**src/rtl/ai_paddle_ctrl_pkg.sv**
```systemverilog
// Shared game geometry, move codes and AI FSM types for the left-side computer opponent.
package ai_paddle_ctrl_pkg;
  localparam int WIDTH           = 640;
  localparam int HEIGHT          = 480;
  localparam int BALL_RADIUS     = 6;
  localparam int PAD_WIDTH       = 4;
  localparam int PAD_HEIGHT      = 80;
  localparam int HALF_PAD_HEIGHT = 40;

  localparam logic [2:0] MV_NONE  = 3'd0;
  localparam logic [2:0] MV_P0_UP = 3'd1;
  localparam logic [2:0] MV_P0_DN = 3'd2;
  localparam logic [2:0] MV_P1_UP = 3'd3;
  localparam logic [2:0] MV_P1_DN = 3'd4;

  typedef enum logic [2:0] {ST_IDLE, ST_SNAP, ST_SCAN, ST_PRED, ST_DECIDE} ai_state_e;

  typedef struct packed {
    logic               valid;
    logic [2:0]         idx;
    logic signed [10:0] posx;
  } threat_t;

  function automatic logic signed [11:0] sx12(input logic [10:0] v);
    return $signed({v[10], v});
  endfunction
endpackage

```
**src/rtl/ai_paddle_ctrl_target_select.sv**
```systemverilog
// Keep-min threat register: one ball per cycle, remembers the closest incoming ball.
module ai_target_select
  import ai_paddle_ctrl_pkg::*;
(
  input  logic               clk,
  input  logic               rst_n,
  input  logic               i_clr,
  input  logic               i_en,
  input  logic [2:0]         i_idx,
  input  logic signed [10:0] i_posx,
  input  logic               i_vxneg,
  output threat_t            o_thr
);
  localparam logic signed [10:0] C_BR = 11'(BALL_RADIUS);

  threat_t r_thr;
  logic    w_threat;

  assign w_threat = i_vxneg && (i_posx > C_BR);
  assign o_thr    = r_thr;

  // Strict less-than: scan runs in ascending index, so ties keep the lower index.
  always_ff @(posedge clk or negedge rst_n) begin
    if (!rst_n) begin
      r_thr <= '0;
    end else if (i_clr) begin
      r_thr <= '0;
    end else if (i_en && w_threat && (!r_thr.valid || i_posx < r_thr.posx)) begin
      r_thr.valid <= 1'b1;
      r_thr.idx   <= i_idx;
      r_thr.posx  <= i_posx;
    end
  end
endmodule

```
**src/rtl/ai_paddle_ctrl.sv**
```systemverilog
// Left-side AI: snapshot on stclk, scan balls, pick a paddle and register a move code.
// Optional AI_PREDICT_EN: extrapolate target y by LOOKAHEAD frames (adds one cycle).
module ai_paddle_ctrl
  import ai_paddle_ctrl_pkg::*;
#(
  parameter int NBALL     = 5,
  parameter int DEADBAND  = 6,
  parameter int LOOKAHEAD = 4
) (
  input  logic                  clk,
  input  logic                  rst_n,
  input  logic                  stclk,
  input  logic                  aim,
  input  logic [NBALL*11-1:0]   ball_posx,
  input  logic [NBALL*11-1:0]   ball_posy,
  input  logic [NBALL*11-1:0]   ball_velx,
  input  logic [NBALL*11-1:0]   ball_vely,
  input  logic [10:0]           pad0_posx,
  input  logic [10:0]           pad0_posy,
  input  logic [10:0]           pad1_posx,
  input  logic [10:0]           pad1_posy,
  output logic [2:0]            AI_M,
  output logic                  ai_busy,
  output logic                  ai_valid
);
  localparam logic signed [11:0] C_PW   = 12'(PAD_WIDTH);
  localparam logic signed [11:0] C_DB   = 12'(DEADBAND);
  localparam logic signed [11:0] C_NDB  = -C_DB;
  localparam logic signed [11:0] C_YTOP = 12'(HEIGHT - HALF_PAD_HEIGHT);
  localparam logic signed [11:0] C_HPH  = 12'(HALF_PAD_HEIGHT);
  localparam logic signed [11:0] C_MID  = 12'(HEIGHT / 2);

  ai_state_e                r_state;
  logic [2:0]               r_idx;
  logic [2:0]               r_move;
  logic                     r_busy, r_valid;
  logic [NBALL-1:0][10:0]   r_px, r_py;
  logic [NBALL-1:0]         r_vxneg;
  logic [10:0]              r_p0y, r_p1x, r_p1y;

  threat_t                  w_thr;
  logic signed [11:0]       w_tgt_raw, w_tgt, w_pad_y, w_d;
  logic                     w_use_p1;
  logic [2:0]               w_move;
  logic                     w_unused;

  ai_target_select u_sel (
    .clk     (clk),
    .rst_n   (rst_n),
    .i_clr   (r_state == ST_SNAP),
    .i_en    (r_state == ST_SCAN),
    .i_idx   (r_idx),
    .i_posx  ($signed(r_px[r_idx])),
    .i_vxneg (r_vxneg[r_idx]),
    .o_thr   (w_thr)
  );

`ifdef AI_PREDICT_EN
  localparam logic signed [13:0] C_LA   = 14'(LOOKAHEAD);
  localparam logic signed [13:0] C_YMIN = 14'(BALL_RADIUS);
  localparam logic signed [13:0] C_YMAX = 14'(HEIGHT - BALL_RADIUS);

  logic [NBALL-1:0][10:0] r_vy;
  logic signed [11:0]     r_tgt;
  logic signed [13:0]     w_py14, w_vy14, w_pred;

  assign w_py14 = $signed({{3{r_py[w_thr.idx][10]}}, r_py[w_thr.idx]});
  assign w_vy14 = $signed({{3{r_vy[w_thr.idx][10]}}, r_vy[w_thr.idx]});
  assign w_pred = w_py14 + w_vy14 * C_LA;

  always_comb begin
    w_tgt_raw = C_MID;
    if (w_thr.valid) begin
      if (w_pred < C_YMIN)      w_tgt_raw = C_YMIN[11:0];
      else if (w_pred > C_YMAX) w_tgt_raw = C_YMAX[11:0];
      else                      w_tgt_raw = w_pred[11:0];
    end
  end

  // Predicted target is registered in ST_PRED to keep the multiply off the decide path.
  always_ff @(posedge clk or negedge rst_n) begin
    if (!rst_n) begin
      r_vy  <= '0;
      r_tgt <= '0;
    end else begin
      if (r_state == ST_SNAP) r_vy  <= ball_vely;
      if (r_state == ST_PRED) r_tgt <= w_tgt_raw;
    end
  end

  assign w_tgt    = r_tgt;
  assign w_unused = ^{pad0_posx, ball_velx};
`else
  assign w_tgt_raw = w_thr.valid ? sx12(r_py[w_thr.idx]) : C_MID;
  assign w_tgt     = w_tgt_raw;
  assign w_unused  = ^{pad0_posx, ball_velx, ball_vely};
`endif

  assign w_use_p1 = !w_thr.valid || (sx12(w_thr.posx) >= sx12(r_p1x) + C_PW);
  assign w_pad_y  = w_use_p1 ? sx12(r_p1y) : sx12(r_p0y);
  assign w_d      = w_tgt - w_pad_y;

  always_comb begin
    w_move = MV_NONE;
    if (w_d > C_DB && w_pad_y < C_YTOP)
      w_move = w_use_p1 ? MV_P1_UP : MV_P0_UP;
    else if (w_d < C_NDB && w_pad_y > C_HPH)
      w_move = w_use_p1 ? MV_P1_DN : MV_P0_DN;
  end

  always_ff @(posedge clk or negedge rst_n) begin
    if (!rst_n) begin
      r_state <= ST_IDLE;
      r_idx   <= '0;
      r_move  <= MV_NONE;
      r_busy  <= 1'b0;
      r_valid <= 1'b0;
      r_px    <= '0;
      r_py    <= '0;
      r_vxneg <= '0;
      r_p0y   <= '0;
      r_p1x   <= '0;
      r_p1y   <= '0;
    end else if (!aim) begin
      r_state <= ST_IDLE;
      r_move  <= MV_NONE;
      r_busy  <= 1'b0;
      r_valid <= 1'b0;
    end else begin
      r_valid <= 1'b0;
      // A frame tick always (re)starts the scan; an in-flight decision is dropped.
      if (stclk) begin
        r_state <= ST_SNAP;
        r_busy  <= 1'b1;
      end else begin
        case (r_state)
          ST_SNAP: begin
            r_px  <= ball_posx;
            r_py  <= ball_posy;
            for (int i = 0; i < NBALL; i++) r_vxneg[i] <= ball_velx[11*i+10];
            r_p0y <= pad0_posy;
            r_p1x <= pad1_posx;
            r_p1y <= pad1_posy;
            r_idx <= '0;
            r_state <= ST_SCAN;
          end
          ST_SCAN: begin
            r_idx <= r_idx + 3'd1;
            if (r_idx == 3'(NBALL - 1))
`ifdef AI_PREDICT_EN
              r_state <= ST_PRED;
`else
              r_state <= ST_DECIDE;
`endif
          end
          ST_PRED:   r_state <= ST_DECIDE;
          ST_DECIDE: begin
            r_move  <= w_move;
            r_valid <= 1'b1;
            r_busy  <= 1'b0;
            r_state <= ST_IDLE;
          end
          default:   r_state <= ST_IDLE;
        endcase
      end
    end
  end

  assign AI_M     = r_move;
  assign ai_busy  = r_busy;
  assign ai_valid = r_valid;
endmodule

```
**config.mk**
```make
export PLATFORM = asap7
export DESIGN_NAME = ai_paddle_ctrl
export DESIGN_NICKNAME = d
export VERILOG_FILES = /design/src/rtl/ai_paddle_ctrl_pkg.sv /design/src/rtl/ai_paddle_ctrl_target_select.sv /design/src/rtl/ai_paddle_ctrl.sv
export SDC_FILE = /design/constraint.sdc
export NUM_CORES = 1
export LEC_CHECK = 0
export BUFFER_PORTS_ARGS = -buffer_cell BUFx3_ASAP7_75t_R
export CAP_MARGIN = 10
export CORE_MARGIN = 1.2
export CORE_UTILIZATION = 45
export CORNER = BC
export DETAILED_ROUTE_END_ITERATION = 10
export GPL_TIMING_DRIVEN = 0
export HOLD_SLACK_MARGIN = 6.0
export PLACE_DENSITY = 0.76
export SLEW_MARGIN = 40
export SYNTH_ARGS = -nofsm -noshare
export SYNTH_HDL_FRONTEND = slang
export SYNTH_SLANG_ARGS = --single-unit
```
**constraint.sdc**
```tcl
# times in ps, capacitances in fF
create_clock -name clk -period 770 [get_ports clk]
set_input_delay 154 -clock clk [delete_from_list [all_inputs] [get_ports clk]]
set_output_delay 154 -clock clk [all_outputs]
set_load 3 [all_outputs]
```
# After elaboration in Yosys (flattened, before gate mapping)
# Index checks and enable logic that the tools add are counted.
dict set report totals {
  elab_cells 85
  input_bits 268
  regBits 174
}
dict set report classes {
  order_cmp 9
  n_reduce_logical 13
  n_mux 28
  add_sub_neg 3
  bitwise 1
  n_eq_ne 9
}
# op n
set ops {}
lappend ops {{$bmux 11 s3} 2}
lappend ops {{$mux 15} 2}
lappend ops {{$mux 3} 9}
lappend ops {{$mux 12} 2}
lappend ops {{$mux 11} 2}
lappend ops {{$add 11x4->12 const B} 1}
lappend ops {{$ge 11x12->1} 1}
lappend ops {{$gt 12x4->1 const B} 1}
lappend ops {{$gt 12x7->1 const B} 1}
lappend ops {{$lt 12x10->1 const B} 1}
lappend ops {{$lt 12x4->1 const B} 1}
lappend ops {{$sub 12x12->12} 1}
lappend ops {{$gt 11x4->1 const B} 1}
lappend ops {{$lt 11x11->1} 1}
lappend ops {{$pmux 3 s3} 1}
lappend ops {{$lt 3x4->1 const B} 2}
lappend ops {{$mux 1} 7}
lappend ops {{$eq 3x2->1 const B} 2}
lappend ops {{$eq 3x3->1 const B} 2}
lappend ops {{$pmux 3 s2} 1}
lappend ops {{$reduce_and 3->1} 2}
lappend ops {{$logic_and 1x1->1} 5}
lappend ops {{$ne 4x4->1 const B} 1}
lappend ops {{$reduce_bool 2->1} 2}
lappend ops {{11 further kinds} 12}

# Depth between registers and ports, before layout
dict set report logic_depth {
  depth_word 12
  ltp_mapped 27
  ltp_nobuf 25
}

# By module
# From an unflattened synthesis, not the netlist that was laid out.
dict set report unflattened {
  hier_cells 1039
  hier_area_um2 148.614
}
# module cells_each seq_area_each_um2 area_each_um2 instances
set by_module_without_submodules {}
lappend by_module_without_submodules {ai_paddle_ctrl 919 60.274 133.188 1}
lappend by_module_without_submodules {ai_target_select 120 5.686 15.426 1}

# Worst setup path before layout
# OpenSTA, ideal clock, no wires.
dict set report synth_path {
  path_type {register to register}
  start {reg r_p1x[3]}
  end {reg r_move[2] (netlist: AI_M[2])}
  path_buffers 2
  t_arrival_ps 592.5
  setup_time_ps 5.7
  stages_incl_launch_ff 27
  setup_slack_ps 171.8
  cell_sequence {DFFASRHQNx1 -> BUFx6f -> OR4x1 -> XOR2x2 -> NAND2x1 -> OA211x2 -> AO221x1 -> AO21x2 -> BUFx6f -> AND3x2 -> AOI211x1 -> FAx1 -> OA211x2 -> OA21x2 -> AOI211x1 -> OA31x2 -> OA31x2 -> NOR2x1 -> AO21x1 -> MAJx2 -> FAx1 -> AO21x1 -> OR4x1 -> AO211x2 -> AO21x1 -> OR3x1 -> AO32x1}
}
dict set report synth_via {
  elab_chain_cells 12
  elab_cells_between_ends 17
}
# item line_no
set synth_lines {}
lappend synth_lines {{start, declared} ai_paddle_ctrl.sv:39} ;# logic [10:0] r_p0y, r_p1x, r_p1y;
lappend synth_lines {{start signal, assigned} ai_paddle_ctrl.sv:142} ;# r_p1x <= pad1_posx;
lappend synth_lines {{$add 11x4->12 (*)} ai_paddle_ctrl.sv:99} ;# assign w_use_p1 = !w_thr.valid || (sx12(w_thr.posx) >= sx12(r_p1x) + C_PW);
lappend synth_lines {{$ge 11x12->1 (*)} ai_paddle_ctrl.sv:99}
lappend synth_lines {{$logic_or 1x1->1 (*)} ai_paddle_ctrl.sv:99}
lappend synth_lines {{$mux 12} ai_paddle_ctrl.sv:100} ;# assign w_pad_y = w_use_p1 ? sx12(r_p1y) : sx12(r_p0y);
lappend synth_lines {{$sub 12x12->12} ai_paddle_ctrl.sv:101} ;# assign w_d = w_tgt - w_pad_y;
lappend synth_lines {{$lt 12x4->1} ai_paddle_ctrl.sv:107} ;# else if (w_d < C_NDB && w_pad_y > C_HPH)
lappend synth_lines {{$logic_and 1x1->1} ai_paddle_ctrl.sv:107}
lappend synth_lines {{$mux 3} ai_paddle_ctrl.sv:107}
lappend synth_lines {{$mux 3 (*)} ai_paddle_ctrl.sv:105} ;# if (w_d > C_DB && w_pad_y < C_YTOP)
lappend synth_lines {{$mux 3 (*)} ai_paddle_ctrl.sv:136} ;# case (r_state)
lappend synth_lines {{$mux 3 (*)} ai_paddle_ctrl.sv:132} ;# if (stclk) begin
lappend synth_lines {{$mux 3 (*)} ai_paddle_ctrl.sv:124} ;# end else if (!aim) begin
lappend synth_lines {{end signal, assigned} ai_paddle_ctrl.sv:158} ;# r_move <= w_move;
lappend synth_lines {{end, declared} ai_paddle_ctrl.sv:35} ;# logic [2:0] r_move;
# Mark *: on every way between the ends. The rest lies on a longest branch, timed or not. The select of a mux whose other input is x is not followed.
# A chain may end at the register's enable or synchronous reset.

# Final worst setup path
dict set report layout_path {
  start {reg r_p1x[4]}
  end {reg r_move[2] (netlist: AI_M[2])}
}
# The elaborated chain is that of the path after synthesis.

==> run summary <==
status: complete, no violations
Area Growth Syn to Fin: 21.6%
final instance area: 179 um2
core box area: 321 um2
TritonCTS buffer count: 17
Worst R2R End: AI_M[2]$_DFFE_PN0P_
clock sink count: 174
setup TNS: 0 ps
most common cell after layout, fill and taps aside: AO21x1
CTS root buffer: BUFx4
pre-CTS setup slack: 134 ps
vias in the first global route: 10.4k
H-tree Lvls: 4
syn avg cell area: 0.139 um2
fin crit share: 83.4%
layout cell share with drive strength beyond 1: 30.5%
Startpoint Class: flip-flop
Setup Buffers After CTS: 0
Cell Count, Final, Fillers Out: 1557
Slew HR: 61.3%
Min-Delay Path Depth: 1
data required time of the worst path: 832 ps
PortBufs: 156
R2R Setup Slk: 128 ps
number of max-cap violations: 0
Setup Skew: 12.4 ps
pin count of the biggest net entering global routing: 67
DRT Wirelength: 3.52 mm
Crit path max-delay family: compound AO/OA/AOI/OAI gates
Die Height: 20.5 um
R2R cell count: 25
pwr dens: 6450 nW/um2
CTS tree: built
Hold Crit Start: u_sel.o_thr[0]$_DFFE_PN0P_
Initial Util: 45.9%
post-synthesis sequential area ratio: 44.7%
drt initial violations: 241
Setup crit end kind: flip-flop
IO Pins: 273
final-report hold violation count: 0
unrepaired setup endpoints after global routing: false
Crit Path Category: reg2reg
total gr overflow: 0
first-pass GRT wire length: 5.38 mm
Pins Over Slew Limit: 0
crit path buf inv count: 1
Tot GR Track Use: 10.2%
crit path time final: 642 ps
post-CTS sizing: 0
cells after synthesis: 1063
# setup viols final: 0
placed inst area: 174 um2
clock-pin slew on the worst setup and hold paths: 13 ps
DR vias/cell: 7.23
Setup WS post-layout: 128 ps
CP peak stage delay: 57 ps
vias post-DR: 11.3k
CP Max Fanout: 10
die area: 420 um2
Hold WC Path Type: reg2reg
Async SR Flop Fraction: 100%
mapped cell area: 148 um2
ANT cells: 0
Ys Warns: 1
Top FF cell, synth: DFFASRHQNx1
DRT Pass-1 Iters: 4
die width: 20.5 um
cell count after placement: 1527
critical path's slowest cell: DFFASRHQNx1
#FFs+latches synth: 174
Routability Congestion: 0.572
Worst Tran Pin Value: 124 ps
Layout Nets: 1684
drc violations: 0
cts hold-fix bufs: 0
VDD IR max: 2120 uV
dpl hpwl: 2.76 mm
reg2reg start: r_p1x[4]$_DFFE_PN0P_
Netlist cell types: 42
Worst Hold End: u_sel.o_thr[0]$_DFFE_PN0P_
fill count: 1656
CTS Buffer Depth: 2
LEAKAGE: 91.7 nW
most frequent cells in the layout: 177 x AO21x1, 174 x DFFASRHQNx1, 174 x TIEHIx1, 160 x BUFx3, 106 x NOR2x1
Hold Slack: 45.5 ps
fmax: 1.56 GHz
Top cell by count, worst path: AO21x1
Final ANT Viol Nets: 0
routed len/inst: 2.26 um
row cnt: 66
worst skew pair latency: 72 ps
Worst EP arrival: 704 ps
cell usage after synthesis, types with 2 or more instances:
cell type    number  area, um2
BUFx2            63       4.59
AOI21x1          11       1.28
XNOR2x2           9       1.44
XOR2x2            7       1.12
AND4x1            2      0.204
OA31x2            3      0.656
FAx1              2      0.408
OR4x1            11       1.12
AO21x1          177       15.5
OA22x2            4      0.583
NAND3x1           2      0.321
DFFASRHQNx1     174       66.0
OAI22x1          14       2.04
AND3x1           87       7.61
AO221x1           4      0.583
AND2x2           14       1.22
NAND2x1          61       5.34
AO22x1            2      0.262
AOI211x1          7       1.22
INVx1           105       4.59
NOR2x1          106       9.27
OR2x2            14       1.22
OA33x2            2      0.292
AO32x1            3      0.350
NOR3x1            4      0.642
AO211x2           3      0.700
OA21x2           48       4.90
BUFx6f            3      0.437
OAI21x1          17       1.98
OA211x2          57       6.65
XNOR2x1           2      0.350
BUFx3             5      0.437
MAJx2             9       1.18
OR3x1            23       2.01
per-layer routing:
metal	up-vias	wire length (um)	global-route usage, %
M1	4164	-	-
M2	6184	1230	23.8
M3	794	1710	20.2
M4	112	447	3.39
M5	4	132	2.70
M6	2	0	0
M7	-	4	0.109
power breakdown:
| part | switching [mW] | internal (mW) | leakage (nW) |
|---|---|---|---|
| logic | 0.204 | 0.227 | 67.1 |
| registers | 0.0514 | 0.364 | 19.6 |
| clock network | 0.137 | 0.172 | 4.93 |
| total | 0.393 | 0.763 | 91.7 |
registers in the layout, indices dropped and copies added, names as in the netlist:
signal,count
r_vxneg,5
ai_valid,1
u_sel.o_thr,15
ai_busy,1
r_idx,3
r_py,55
r_p0y,11
r_state,3
r_p1y,11
r_px,55
r_p1x,11
AI_M,3
cell families after synthesis:
kind of cell               Yosys count  share of synthesized area (%)
AOI/OAI and AO/OA                  354                           25.3
and+or+nand+nor                    328                           20.0
buffers and inverters              176                           6.82
DFF                                174                           44.7
xor gates and xnor gates            19                           2.10
adders and majority gates           11                           1.08
other                                1                         0.0297
worst reg2reg max path, stage delays in order, from the launching register on:
cell and delay, ps:
DFFASRHQNx1 57, OR4x1 43, XOR2x2 30, NAND2x1 6, OA211x2 22, AO221x1 28, AO21x2 27, BUFx6f 19
AND3x2 17, AOI211x1 19, FAx1 24, OA211x2 37, OA21x2 19, AOI211x1 22, OA31x2 29, OA31x2 27
NOR2x1 10, AO21x1 18, MAJx2 22, FAx1 42, AO21x1 21, OR4x1 25, AO211x2 18, AO21x1 20
OR3x1 21, AO32x1 20
per-stage QoR:
step / power, mW / util [%]
global placement: 0.843 / 53.7
CTS: 1.16 / 55.8
global route: 1.19 / 55.8
detailed placement: 0.849 / 54.0
finish: 1.16 / 55.8
floorplan: 0.775 / -
worst max-delay path by stage:
stage	from	to	depth (start not counted)
floorplan	r_p1x[3]$_DFFE_PN0P_	AI_M[2]$_DFFE_PN0P_	26
global route	r_p1x[4]$_DFFE_PN0P_	AI_M[2]$_DFFE_PN0P_	25
global placement	r_p1x[4]$_DFFE_PN0P_	AI_M[2]$_DFFE_PN0P_	25
detailed placement	r_p1x[4]$_DFFE_PN0P_	AI_M[2]$_DFFE_PN0P_	25
finish	r_p1x[4]$_DFFE_PN0P_	AI_M[2]$_DFFE_PN0P_	25
CTS	r_p1x[4]$_DFFE_PN0P_	AI_M[2]$_DFFE_PN0P_	25
layout make-up:
| type | instances | area (um2) | share of cell area (%) |
|---|---|---|---|
| Inverter | 105 | 4.59 | 2.56 |
| Timing Repair Buffer | 159 | 14.7 | 8.18 |
| Multi-Input combinational cell | 712 | 71.5 | 39.8 |
| Tap cell | 132 | 3.85 | 2.15 |
| Sequential cell | 174 | 66.0 | 36.8 |
| Tie cell | 174 | 7.61 | 4.24 |
| Clock inverter | 8 | 1.25 | 0.699 |
| Buffer | 71 | 5.47 | 3.05 |
| Clock buffer | 22 | 4.48 | 2.50 |
No activity file was read; power rests on OpenSTA's default activity.
